$ cat config.mk
export PLATFORM = asap7
export DESIGN_NAME = lfa_adc_sampler
export DESIGN_NICKNAME = d
export VERILOG_FILES = /design/src/rtl/lfa_pkg.sv /design/src/rtl/adc128_spi_frame.sv /design/src/rtl/lfa_adc_sampler.sv
export SDC_FILE = /design/constraint.sdc
export NUM_CORES = 1
export LEC_CHECK = 0
export ABC_AREA = 1
export BUFFER_PORTS_ARGS = -buffer_cell BUFx2_ASAP7_75t_R
export CORE_MARGIN = 1.2
export CORE_UTILIZATION = 45
export CORNER = TC
export DETAILED_ROUTE_END_ITERATION = 7
export GPL_TIMING_DRIVEN = 0
export HOLD_SLACK_MARGIN = 10.0
export PLACE_DENSITY_LB_ADDON = 0.25
export RECOVER_POWER = 50
export SYNTH_ARGS = -nofsm -noshare
export SYNTH_HDL_FRONTEND = slang
export SYNTH_HIERARCHICAL = 1
export SYNTH_MINIMUM_KEEP_SIZE = 0
export SYNTH_SLANG_ARGS = --single-unit
$ cat constraint.sdc
# times in ps, capacitances in fF
create_clock -name clk_3125KHz -period 485 [get_ports clk_3125KHz]
set_input_delay 24.25 -clock clk_3125KHz [delete_from_list [all_inputs] [get_ports clk_3125KHz]]
set_output_delay 24.25 -clock clk_3125KHz [all_outputs]
set_load 1 [all_outputs]
$ cat src/rtl/lfa_pkg.sv
// lfa_pkg: shared FSM encoding, ADC frame sizes, default channels and helpers
package lfa_pkg;
    typedef enum logic [1:0] {ST_IDLE, ST_GAP, ST_SHIFT} state_t;
    localparam int ADC_BITS    = 12;
    localparam int FRAME_SCLKS = 16;
    localparam logic [2:0] DEF_CH_LEFT   = 3'd3;
    localparam logic [2:0] DEF_CH_MIDDLE = 3'd5;
    localparam logic [2:0] DEF_CH_RIGHT  = 3'd7;
    function automatic logic [1:0] seq_next(input logic [1:0] i);
        return (i == 2'd2) ? 2'd0 : i + 2'd1;
    endfunction
    // control word is 0,0,ADD2,ADD1,ADD0 then zeros, indexed by SCLK period - 1
    function automatic logic ctrl_bit(input logic [3:0] b, input logic [2:0] addr);
        return (b == 4'd2) ? addr[2] : (b == 4'd3) ? addr[1] : (b == 4'd4) ? addr[0] : 1'b0;
    endfunction
endpackage

$ cat src/rtl/adc128_spi_frame.sv
// adc128_spi_frame: one 16-SCLK ADC128S022 transfer with SCLK = clk/2
module adc128_spi_frame
    import lfa_pkg::*;
(
    input  logic                clk,
    input  logic                rst,
    input  logic                start_i,
    input  logic [2:0]          addr_i,
    input  logic                sdo_i,
    output logic                cs_n_o,
    output logic                sck_o,
    output logic                din_o,
    output logic                done_o,
    output logic [ADC_BITS-1:0] data_o
);
    localparam logic [4:0] LAST_EDGE = 5'(2 * FRAME_SCLKS - 1);
    logic                active_q, cs_n_q, sck_q, din_q;
    logic [4:0]          cnt_q, cnt_d;
    logic [2:0]          addr_q;
    logic [ADC_BITS-1:0] sr_q;
    assign cnt_d  = cnt_q + 5'd1;
    assign done_o = active_q && cnt_q == LAST_EDGE;
    assign cs_n_o = cs_n_q;
    assign sck_o  = sck_q;
    assign din_o  = din_q;
    assign data_o = sr_q;
    // the four leading zeros fall off the top of the 12-bit register by the last edge
    always_ff @(posedge clk) begin
        if (rst) begin
            active_q <= 1'b0;
            cnt_q    <= '0;
            cs_n_q   <= 1'b1;
            sck_q    <= 1'b1;
            din_q    <= 1'b0;
            addr_q   <= '0;
            sr_q     <= '0;
        end else if (done_o) begin
            active_q <= 1'b0;
            cnt_q    <= '0;
            cs_n_q   <= 1'b1;
            sck_q    <= 1'b1;
            din_q    <= 1'b0;
        end else if (active_q) begin
            cnt_q <= cnt_d;
            sck_q <= cnt_d[0];
            if (!cnt_d[0]) din_q <= ctrl_bit(cnt_d[4:1], addr_q);
            else sr_q <= {sr_q[ADC_BITS-2:0], sdo_i};
        end else if (start_i) begin
            active_q <= 1'b1;
            cnt_q    <= '0;
            cs_n_q   <= 1'b0;
            sck_q    <= 1'b0;
            din_q    <= ctrl_bit(4'd0, addr_i);
            addr_q   <= addr_i;
        end
    end
endmodule

$ cat src/rtl/lfa_adc_sampler.sv
// lfa_adc_sampler: round-robin left/middle/right ADC sampling with sweep strobe
module lfa_adc_sampler
    import lfa_pkg::*;
#(
    parameter logic [2:0] CH_LEFT    = DEF_CH_LEFT,
    parameter logic [2:0] CH_MIDDLE  = DEF_CH_MIDDLE,
    parameter logic [2:0] CH_RIGHT   = DEF_CH_RIGHT,
    parameter int         GAP_CYCLES = 2
) (
    input  logic                clk_3125KHz,
    input  logic                reset,
    input  logic                run_en,
    input  logic                adc_dout,
    output logic                adc_cs_n,
    output logic                adc_sck,
    output logic                adc_din,
    output logic [ADC_BITS-1:0] left,
    output logic [ADC_BITS-1:0] middle,
    output logic [ADC_BITS-1:0] right,
    output logic                sample_valid
);
    localparam logic [7:0] GAP_LAST = 8'(GAP_CYCLES - 1);
    state_t              state_q;
    logic [7:0]          gap_cnt_q;
    logic [1:0]          idx_q, sel_d;
    logic                discard_q, start_d, frame_done, valid_q;
    logic [2:0]          addr_d;
    logic [ADC_BITS-1:0] frame_data, left_q, middle_q, right_q;
    // a discard frame re-addresses the current slot so the ADC pipeline refills
    assign sel_d   = discard_q ? idx_q : seq_next(idx_q);
    assign addr_d  = (sel_d == 2'd0) ? CH_LEFT : (sel_d == 2'd1) ? CH_MIDDLE : CH_RIGHT;
    assign start_d = state_q == ST_GAP && gap_cnt_q == GAP_LAST;
    assign left         = left_q;
    assign middle       = middle_q;
    assign right        = right_q;
    assign sample_valid = valid_q;
    adc128_spi_frame u_frame (
        .clk     (clk_3125KHz),
        .rst     (reset),
        .start_i (start_d),
        .addr_i  (addr_d),
        .sdo_i   (adc_dout),
        .cs_n_o  (adc_cs_n),
        .sck_o   (adc_sck),
        .din_o   (adc_din),
        .done_o  (frame_done),
        .data_o  (frame_data)
    );
    always_ff @(posedge clk_3125KHz) begin
        if (reset) begin
            state_q   <= ST_IDLE;
            gap_cnt_q <= '0;
            idx_q     <= '0;
            discard_q <= 1'b1;
            left_q    <= '0;
            middle_q  <= '0;
            right_q   <= '0;
            valid_q   <= 1'b0;
        end else begin
            valid_q <= 1'b0;
            case (state_q)
                ST_IDLE: if (run_en) begin
                    state_q   <= ST_GAP;
                    gap_cnt_q <= '0;
                end
                ST_GAP: begin
                    gap_cnt_q <= gap_cnt_q + 8'd1;
                    if (start_d) state_q <= ST_SHIFT;
                end
                ST_SHIFT: if (frame_done) begin
                    state_q   <= run_en ? ST_GAP : ST_IDLE;
                    gap_cnt_q <= '0;
                    discard_q <= !run_en;
                    idx_q     <= run_en ? sel_d : 2'd0;
                    if (!discard_q) begin
                        if (idx_q == 2'd0) left_q <= frame_data;
                        if (idx_q == 2'd1) middle_q <= frame_data;
                        if (idx_q == 2'd2) right_q <= frame_data;
                        valid_q <= idx_q == 2'd2;
                    end
                end
                default: state_q <= ST_IDLE;
            endcase
        end
    end
endmodule
# Word level (Yosys, flattened, before mapping)
# Cells that the tools add are included.
# word_totals
n_memories	0
latchBits	0
in_bits	4
ram_bits	0
regBits	74
output_inout_bits	40
rom_bits	0
word_cells	80
# classes
div_mod_pow	0
bitwise_logic	4
n_reduce_logical	20
shifts	0
n_eq_ne	14
n_lt_le_gt_ge	0
n_mul	0
n_mux	24
n_addsub	3
# op_table
operator	count
$pmux W8 S3	1
$mux W8	2
$mux W2	7
$reduce_and A3 Y1	4
$reduce_and A4 Y1	3
$mux W1	10
$mux W5	2
$add A8 B1 Y8 const B	1
$eq A4 B2 Y1 const B	2
$eq A8 B1 Y1 const B	1
$ne A2 B2 Y1 const B	4
$eq A2 B1 Y1 const B	3
$logic_not A2 Y1	3
$pmux W2 S3	1
$reduce_and A2 Y1	3
$add A5 B1 Y5 const B	1
$eq A5 B5 Y1 const B	1
$eq A2 B2 Y1 const B	2
$eq A4 B3 Y1 const B	1
$not A1 Y1	4
$reduce_or A4 Y1	1
$mux W3	1
$reduce_bool A3 Y1	1
$add A2 B1 Y2 const B	1
other kinds (4)	5

# Longest topological paths before layout
# Gate-level depths: netlist of the first run.
# depth
depth_word	7
ltp_mapped	10
mapped_depth_nobuf	10

# Modules after synthesis
# The synthesis of the first run kept the hierarchy.
# modules_own_cells
module	cells_per_inst	instances	area_per_inst_um2
lfa_adc_sampler	273	1	35.429
adc128_spi_frame	126	1	16.140

# Least setup slack after synthesis of the first run
# Ideal clock, no wire load.
# synth_timing
kind	reg2reg
startpoint	register u_frame.cnt_q[0]
endpoint	register discard_q
t_arrival_ps	290.7
t_required_ps	463.7
slack_ps	173.0
n_path_buf	0
period_less_slack_ps	312.0
stages_incl_launch_ff	11
cell_sequence	DFFHQNx1 > NOR2x2 > AND2x4 > NAND2x2 > NOR2x1 > INVx1 > NOR2x1 > NAND2x2 > NOR2x1 > AO21x1 > NAND2x1
# synth_between
elab_chain_len	3
# synth_rtl
element	line	rtl
from (decl)	adc128_spi_frame.sv:18	logic [4:0] cnt_q, cnt_d;
from (signal assigned)	adc128_spi_frame.sv:44	cnt_q <= cnt_d;
$eq A5 B5 Y1	adc128_spi_frame.sv:22	assign done_o = active_q && cnt_q == LAST_EDGE;
$logic_and A1 B1 Y1	adc128_spi_frame.sv:22	
net frame_done	lfa_adc_sampler.sv:26	logic discard_q, start_d, frame_done, valid_q;
$reduce_and A2 Y1 (no line)	--	
to (signal assigned)	lfa_adc_sampler.sv:73	discard_q <= !run_en;
to (decl)	lfa_adc_sampler.sv:26	
# The timed path passes the listed nets, and every way through them passes these cells.
# A chain may end at the register's enable or synchronous reset.

# Worst setup path after layout of the first run
# Same ends and word-level chain as after synthesis.

==> flow_summary.toml, run 1 <==
[finish]
final_cell_mix = "INVx1 (80), DFFHQNx1 (74), AOI21x1 (53)"
area_growth_pct = 15.6
n_fill_cell = 657
fin_nets = 461
num_antenna_cells = 0
fin_cells = 540
final_common_cell = "INVx1"
drive_gt1_frac = 0.364
fin_area_um2 = 59.6

[run]
maxCapViolCount = 0

[routing]
wl_um = 877
vias = 3294
drt-vias-per-instance = 6.10
drtIter0Drc = 67
drtPass1Iterations = 2
drc_errors = 0
wl_per_cell_um = 1.62
ant_nets = 0

[yosys]
yosysWarningCount = 33
yosys.area_share.simple = 0.174
synth_seq_area_share = 0.418
syn_inst = 399
synthesis.nets = 403
ys_async_sr_fraction = 0
synth_comb_area_leader = "compound AO/OA/AOI/OAI gates"
synth_cell_types = 37
synth.cell_area_um2 = 51.6
ys_seq_elements = 74
synth_ff_type = "DFFHQNx1"
synth-compound-area-share = 0.284
synth-adder-area-share = 0
syn_area_per_cell_um2 = 0.129
synthXorXnorAreaFrac = 0.00622

[floorplanning]
die-height_um = 13.1
die_w_um = 13.1
die_area_um2 = 172
pin_count = 44
fp-row-count = 39
core_um2 = 112
initial_core_util = 0.460

[timing]
setup_viol = 0
max_slew.worst_pin.slew_ps = 81.1
layout_worst_path_cycle_share = 0.722
rsz0062_at_grt = "false"
fmax_mhz = 2860
fin_setup_tns_ps = 0
slew_viol_final = 0
fin_skew_ps = 3.66
period_minus_slack_ps = 350
hold_viol = 0
slew_headroom = 0.747

[power]
ir_worst_vdd_uv = 3210
power_density_nw_per_um2 = 6450
p_leak_nw = 61.7

[clock_tree]
cts_num_sinks = 74
cts_buffers = 9
post_cts.repair.setup_buffers = 0
cts_tree = "built"
h-tree-depth = 3
clockRootBuffer = "BUFx4"
clock_latency_ps = 63
cts.path.max_buffers = 2
ctsHoldBuffers = 4
cts_resized = 0
clkSlewWorstSetupHoldPaths_ps = 25

[global_route]
grt.overflow.total = 0
grt_pass1_wl_um = 1440
grt_use_total = 0.0663
grt_pass1_vias = 3132
grt_start_max_net_pins = 14

[setup_path]
end_kind = "flop"
crit_family = "simple AND/OR/NAND/NOR gates"
required_ps = 535
criticalPathCategory = "flop to flop"
cp_cell_sequence = "NOR2x1 -> AND2x4 -> NAND2x1 -> NOR2x1 -> INVx1 -> NOR2x1 -> NAND2x2 -> NOR2x1 -> AO21x1 -> NAND2x1"
crit_top_cell = "NOR2x1"
slowest_stage = "DFFHQNx1"
start_kind = "flop"
critPathMaxStageDelay_ps = 74
critical_path_buf_inv_count = 1
arrival_ps = 400
cp_max_fo = 9

[placement]
gp_congestion = 0.536
port_buffers = 43
dp_hpwl_um = 665
dpl.cell_count = 520
dpl_cell_area_um2 = 57.0

[run_status]
status = "finished clean"

[hold_path]
min_path_type = "input port to flop"
==> logic make-up after synthesis <==
| family | count (synthesis) |
|---|---|
| AOI/OAI and AO/OA | 133 |
| other | 1 |
| DFF | 74 |
| buffers and inverters | 98 |
| and+or+nand+nor | 91 |
| xor gates and xnor gates | 2 |
==> synth_stat cells (3+ instances only) <==
cell type	number	area share
NOR3x1	3	0.0093
NAND2x1	31	0.053
AOI21x1	53	0.12
OA21x2	50	0.099
OAI21x1	8	0.018
BUFx6f	4	0.011
NAND2x2	7	0.020
AND3x1	9	0.015
AO21x1	6	0.010
AND2x2	11	0.019
NOR2x1	17	0.029
BUFx3	3	0.0051
INVx1	79	0.067
DFFHQNx1	74	0.42
OR3x1	3	0.0051
OA211x2	13	0.029
==> metal layers <==
metal,wire [µm],up-vias,global-route usage
M7,0,-,0
M5,27,0,0.0250
M6,0,0,0
M3,410,122,0.127
M4,56,28,0.0177
M1,-,1387,-
M2,382,1757,0.155
==> final cells by class <==
class | instances | area (µm²) | area share
multi-input cells | 226 | 23.8 | 0.399
plain buffers | 15 | 2.17 | 0.0364
well taps | 78 | 2.27 | 0.0382
inverters | 83 | 3.73 | 0.0626
clock inverters | 2 | 0.190 | 0.00318
tie cells | 1 | 0.0437 | 0.000734
flip-flops and latches | 74 | 21.6 | 0.362
repair buffers | 47 | 3.43 | 0.0575
clock buffers | 14 | 2.41 | 0.0404
==> through the flow <==
step	hold WS [ps]	total power [mW]	util	setup WS, ps
floorplan	43.7	0.217	-	173
detailed placement	61.5	0.221	0.509	147
finish	13.6	0.385	0.532	135
global route	14.5	0.394	0.532	116
CTS	12.3	0.386	0.534	147
global placement	61.6	0.221	0.509	153
==> flip-flops by register name, summed over array words and instances (netlist names), 2 cells and up <==
signal          count
gap_cnt_q           8
idx_q               2
left               12
middle             12
right              12
state_q             2
u_frame/addr_q      3
u_frame/cnt_q       5
u_frame/data_o     12
==> worst register-to-register path, delay by kind of cell (launching register included) <==
kind / cells / stage delay (ps)
DFF: 1 / 74
AOI/OAI and AO/OA: 1 / 29
and+or+nand+nor: 8 / 218
buffers and inverters: 1 / 17
==> final timing paths <==
kind	endpoint	slack, ps	depth (start not counted)	start
hold reg to reg	u_frame/cs_n_o$_SDFFE_PP1P_	65	2	u_frame/cs_n_o$_SDFFE_PP1P_
hold / removal	state_q[0]$_SDFFE_PP0P_	14	5	run_en
setup reg to reg	discard_q$_SDFFE_PP1P_	135	10	u_frame/cnt_q[0]$_SDFFE_PP0P_
setup / recovery	discard_q$_SDFFE_PP1P_	135	10	u_frame/cnt_q[0]$_SDFFE_PP0P_
==> report_power, final <==
group          total, mW  internal, mW  leakage, nW  switching [mW]
Combinational     0.0271        0.0106         41.8          0.0164
Clock              0.171         0.102         3.66          0.0687
Sequential         0.187         0.184         16.2         0.00284
(Power assumes the default switching activity.)
==> run 2, diff against run 1 <==
- clock period: 485 -> 320 ps (I/O delays scaled with it)
==> run 2 against run 1 <==
Register-to-register slack worse by 110 ps. First-iteration DRC count decreased by 6.0%. Non-clock buffer count increased by 5.
==> flow_summary.toml, run 2 (synthesis results as in run 1) <==
[clock_tree]
cts.path.max_buffers = 2
cts_tree = "built"
cts_num_sinks = 74
clockRootBuffer = "BUFx4"
cts_buffers = 9
clkSlewWorstSetupHoldPaths_ps = 24
clock_latency_ps = 63
h-tree-depth = 3

[setup_path]
critical_path_buf_inv_count = 2
critPathMaxStageDelay_ps = 65
r2r_end = "gap_cnt_q[0]$_SDFFE_PP0P_"
criticalPathCategory = "flop to flop"
crit_family = "simple AND/OR/NAND/NOR gates"
start_kind = "flop"
required_ps = 372
r2r-start = "u_frame/cnt_q[1]$_SDFFE_PP0P_"
slowest_stage = "DFFHQNx1"
arrival_ps = 350
cp_cell_sequence = "NOR2x2 -> AND2x4 -> NAND2x2 -> NOR2x1 -> INVx1 -> NOR2x1 -> NAND2x2 -> BUFx6f -> AND3x1 -> OA21x2"
reg2reg_depth = 10
end_kind = "flop"
reg2reg_slack_ps = 22
cp_max_fo = 7

[floorplanning]
die-height_um = 13.1
pin_count = 44
core_um2 = 112
die_area_um2 = 172
die_w_um = 13.1
initial_core_util = 0.460
fp-row-count = 39

[global_route]
grt_pass1_vias = 3144
grt.overflow.total = 0
grt_start_max_net_pins = 14
grt_use_total = 0.0665
grt_pass1_wl_um = 1450

[finish]
n_fill_cell = 658
fin_util = 0.538
final_cell_mix = "INVx1 (79), DFFHQNx1 (73), AOI21x1 (53)"
fin_nets = 466
drive_gt1_frac = 0.379
final_common_cell = "INVx1"
num_antenna_cells = 0
area_growth_pct = 16.8

[timing]
slew_headroom = 0.757
fin_setup_tns_ps = 0
slew_viol_final = 0
period_minus_slack_ps = 298
fmax_mhz = 3360
rsz0062_at_grt = "false"
setup_viol = 0
layout_worst_path_cycle_share = 0.931
hold_viol = 0
max_slew.worst_pin.slew_ps = 77.9
fin_skew_ps = 3.62

[power]
finalPower_mw = 0.583
p_leak_nw = 63.0
power_density_nw_per_um2 = 9680
ir_worst_vdd_uv = 4390

[hold_path]
whs_path_depth = 5
min_from = "reset"
min_to = "right[1]$_SDFFE_PP0P_"
min_path_type = "input port to flop"

[routing]
drtPass1Iterations = 3
wl_per_cell_um = 1.61
wl_um = 880
ant_nets = 0
drc_errors = 0
drtIter0Drc = 63
drt-vias-per-instance = 6.04
vias = 3294

[run]
maxCapViolCount = 0

[placement]
gp_congestion = 0.536
dp_hpwl_um = 665
port_buffers = 43

[run_status]
status = "finished clean"
run 2: final cells by class:
class                      count  area, µm²  area share
tie                            1     0.0437    0.000726
timing repair buffer          52       3.89      0.0646
multi-input combinational    226       23.9       0.397
buffer                        15       2.19      0.0363
inverter                      83       3.76      0.0624
sequential                    74       21.6       0.358
clock buffer                  14       2.41      0.0399
clock inverter                 2      0.190     0.00315
tap                           78       2.27      0.0378
run 2: worst min-delay path: stages:
cell     delay [ps]
BUFx2            13
BUFx2            18
BUFx6f           21
AOI21x1          10
OA21x2           16
run 2: how the worst max path moves through the flow:
stage,cells after the start,endpoint,slack (ps),start
after global routing,10,gap_cnt_q[0]$_SDFFE_PP0P_,7,u_frame/cnt_q[1]$_SDFFE_PP0P_
after global placement,10,discard_q$_SDFFE_PP1P_,-12,u_frame/cnt_q[0]$_SDFFE_PP0P_
final,10,gap_cnt_q[0]$_SDFFE_PP0P_,22,u_frame/cnt_q[1]$_SDFFE_PP0P_
after floorplan,10,discard_q$_SDFFE_PP1P_,8,u_frame/cnt_q[0]$_SDFFE_PP0P_
after CTS,10,discard_q$_SDFFE_PP1P_,5,u_frame/cnt_q[1]$_SDFFE_PP0P_
after detailed placement,10,discard_q$_SDFFE_PP1P_,-18,u_frame/cnt_q[0]$_SDFFE_PP0P_
run 2: report_power, final:
group          internal [mW]  total (mW)  switching, mW  leakage (nW)
registers              0.278       0.283        0.00425          16.2
logic                 0.0164      0.0416         0.0251          43.1
clock network          0.155       0.259          0.104          3.66
total                  0.450       0.583          0.133          63.0
run 2: timing repair:
item	in CTS	in global routing
pin swaps	0	1
hold buffers	5	0
resized for setup	1	0
hold endpoints to repair	12	0
setup buffers	1	3
setup endpoints to repair	27	5
run 2: layer usage:
metal  GRT usage  up-vias  wire [µm]
M2         0.155     1754        384
M7             0        -          0
M3         0.128      116        411
M6             0        0          0
M4        0.0177       27         56
M5        0.0250        0         28
M1             -     1397          -
run 2: stage by stage:
step | hold slack, ps | setup slack (ps) | std cells | cell area (µm²)
2_1_floorplan | 35.4 | 7.97 | 399 | 51.6
3_3_place_gp | 53.4 | -11.8 | 520 | 57.0
6_report | 17.2 | 22.2 | 545 | 60.2
3_5_place_dp | 53.2 | -18.0 | 520 | 57.0
4_1_cts | 15.2 | 4.60 | 542 | 60.0
5_1_grt | 15.1 | 7.41 | 545 | 60.2
==> run 3, diff against run 2 <==
- CORE_ASPECT_RATIO: default -> 1.25
==> run 3 against run 2 <==
Sequential share of layout area rose by 0.36 points. Utilization rose by 0.28 points. Clock power is 32% lower. Highest routed layer unchanged.
==> flow_summary.toml, run 3 (synthesis results as in run 1) <==
[run_status]
status = "finished clean"

[global_route]
grt_pass1_vias = 3091
grt.overflow.total = 0
grt_start_max_net_pins = 14
grt_use_total = 0.0616
grt_pass1_wl_um = 1410

[timing]
layout_worst_path_cycle_share = 0.926
hold_viol = 0
slew_headroom = 0.754
fin_hold_ws_ps = 18.0
fin_setup_tns_ps = 0
max_slew.worst_pin.slew_ps = 78.6
fin_ws_ps = 23.7
slew_viol_final = 0
period_minus_slack_ps = 296
fmax_mhz = 3380
fin_skew_ps = 3.84
setup_viol = 0
rsz0062_at_grt = "false"

[floorplanning]
core_um2 = 110
initial_core_util = 0.467
die-height_um = 14.4
die_w_um = 12.0
die_area_um2 = 172
pin_count = 44
fp-row-count = 43

[routing]
top_layer = "M5"
drtPass1Iterations = 3
wl_m4_um = 47
vias = 3267
wl_per_cell_um = 1.54
drtIter0Drc = 83
wl_m2_um = 366
wl_m3_um = 419
ant_nets = 0
drc_errors = 0
wl_um = 855
drt-vias-per-instance = 5.89

[placement]
dpl_cell_area_um2 = 57.2
gp_congestion = 0.542
dp_slack_ps = -14.1
dpl.cell_count = 528
port_buffers = 43
dp_hpwl_um = 659

[power]
p_leak_nw = 61.5
clock_power_share = 0.353
internal_power_mw = 0.370
power_density_nw_per_um2 = 8410
p_sw_frac = 0.262
ir_worst_vdd_uv = 3520
power.switching_mw = 0.132
power_frac_comb = 0.083
power_frac_seq = 0.564
finalPower_mw = 0.502

[setup_path]
cp_max_fo = 8
criticalPathCategory = "flop to flop"
r2r-start = "u_frame/cnt_q[0]$_SDFFE_PP0P_"
arrival_ps = 346
reg2reg_slack_ps = 24
start_kind = "flop"
end_kind = "flop"
r2r_end = "discard_q$_SDFFE_PP1P_"
reg2reg_depth = 10
required_ps = 370

[finish]
fin_util = 0.541
final_common_cell = "INVx1"
fin_cells = 555
area_growth_pct = 15.7
final_cell_mix = "INVx1 (79), DFFHQNx1 (73), AOI21x1 (53), BUFx2 (53), OA21x2 (50)"
fin_nets = 468
num_antenna_cells = 0
drive_gt1_frac = 0.382
fin_area_um2 = 59.6

[clock_tree]
h-tree-depth = 3
clock_latency_ps = 63
clockRootBuffer = "BUFx4"
cts_num_sinks = 74
clkSlewWorstSetupHoldPaths_ps = 24
cts.path.max_buffers = 2
cts_tree = "built"
cts_buffers = 9

[run]
maxCapViolCount = 0

[hold_path]
min_from = "reset"
min_to = "right[1]$_SDFFE_PP0P_"
min_path_type = "input port to flop"
whs_path_depth = 5
[run 3: changes by cell type in the layout (fill, tap and decap cells not counted), sizes merged]
cell,delta
BUF,-1
INV,+3
[run 3: power groups by stage]
stage / registers, mW / logic, mW / clock network [mW]
after global placement: 0.295 / 0.0404 / 0
after CTS: 0.283 / 0.0417 / 0.179
final: 0.283 / 0.0415 / 0.177
after detailed placement: 0.295 / 0.0405 / 0
after floorplan: 0.294 / 0.0352 / 0
after global routing: 0.283 / 0.0436 / 0.189
[run 3: routing by layer]
metal | vias to the layer above | track usage
M5 | 0 | 0.0189
M4 | 24 | 0.0220
M3 | 97 | 0.123
M2 | 1745 | 0.136
M6 | 0 | 0
M1 | 1401 | -
M7 | - | 0
[run 3: worst max path at each step]
stage                                             start                      to  slack, ps  cells past startpoint
final                     u_frame/cnt_q[0]$_SDFFE_PP0P_  discard_q$_SDFFE_PP1P_         24                     10
after global routing      u_frame/cnt_q[0]$_SDFFE_PP0P_  discard_q$_SDFFE_PP1P_         11                     10
after CTS                 u_frame/cnt_q[0]$_SDFFE_PP0P_  discard_q$_SDFFE_PP1P_        0.2                     10
after detailed placement  u_frame/cnt_q[0]$_SDFFE_PP0P_  discard_q$_SDFFE_PP1P_        -14                     10
after global placement    u_frame/cnt_q[0]$_SDFFE_PP0P_  discard_q$_SDFFE_PP1P_        -12                     10
after floorplan           u_frame/cnt_q[0]$_SDFFE_PP0P_  discard_q$_SDFFE_PP1P_          8                     10
[run 3: worst max-delay path: stages (launching register included)]
cell and delay (ps):
DFFHQNx2 71, NOR2x2 23, AND2x4 27, NAND2x2 14
NOR2x1 17, INVx1 17, NOR2x1 19, NAND2x2 30
NOR2x1 25, AO21x1 28, NAND2x1 11
[run 3: final cells by class]
type	instances	area (µm²)
Fill cell	573	50.7
Multi-Input combinational cell	226	23.9
Sequential cell	74	21.6
Timing Repair Buffer	54	4.01
Inverter	83	3.76
Tap cell	86	2.51
Buffer	15	2.19
Clock buffer	11	1.20
Clock inverter	5	0.452
Tie cell	1	0.0437
[run 3: repair_timing]
item / 4_1_cts / 5_1_grt
endpoints found under the hold margin: 12 / 0
setup buffers: 0 / 6
pin swaps: 0 / 1
resized for setup: 1 / 0
hold buffers: 5 / 0
endpoints found under the setup margin: 14 / 5
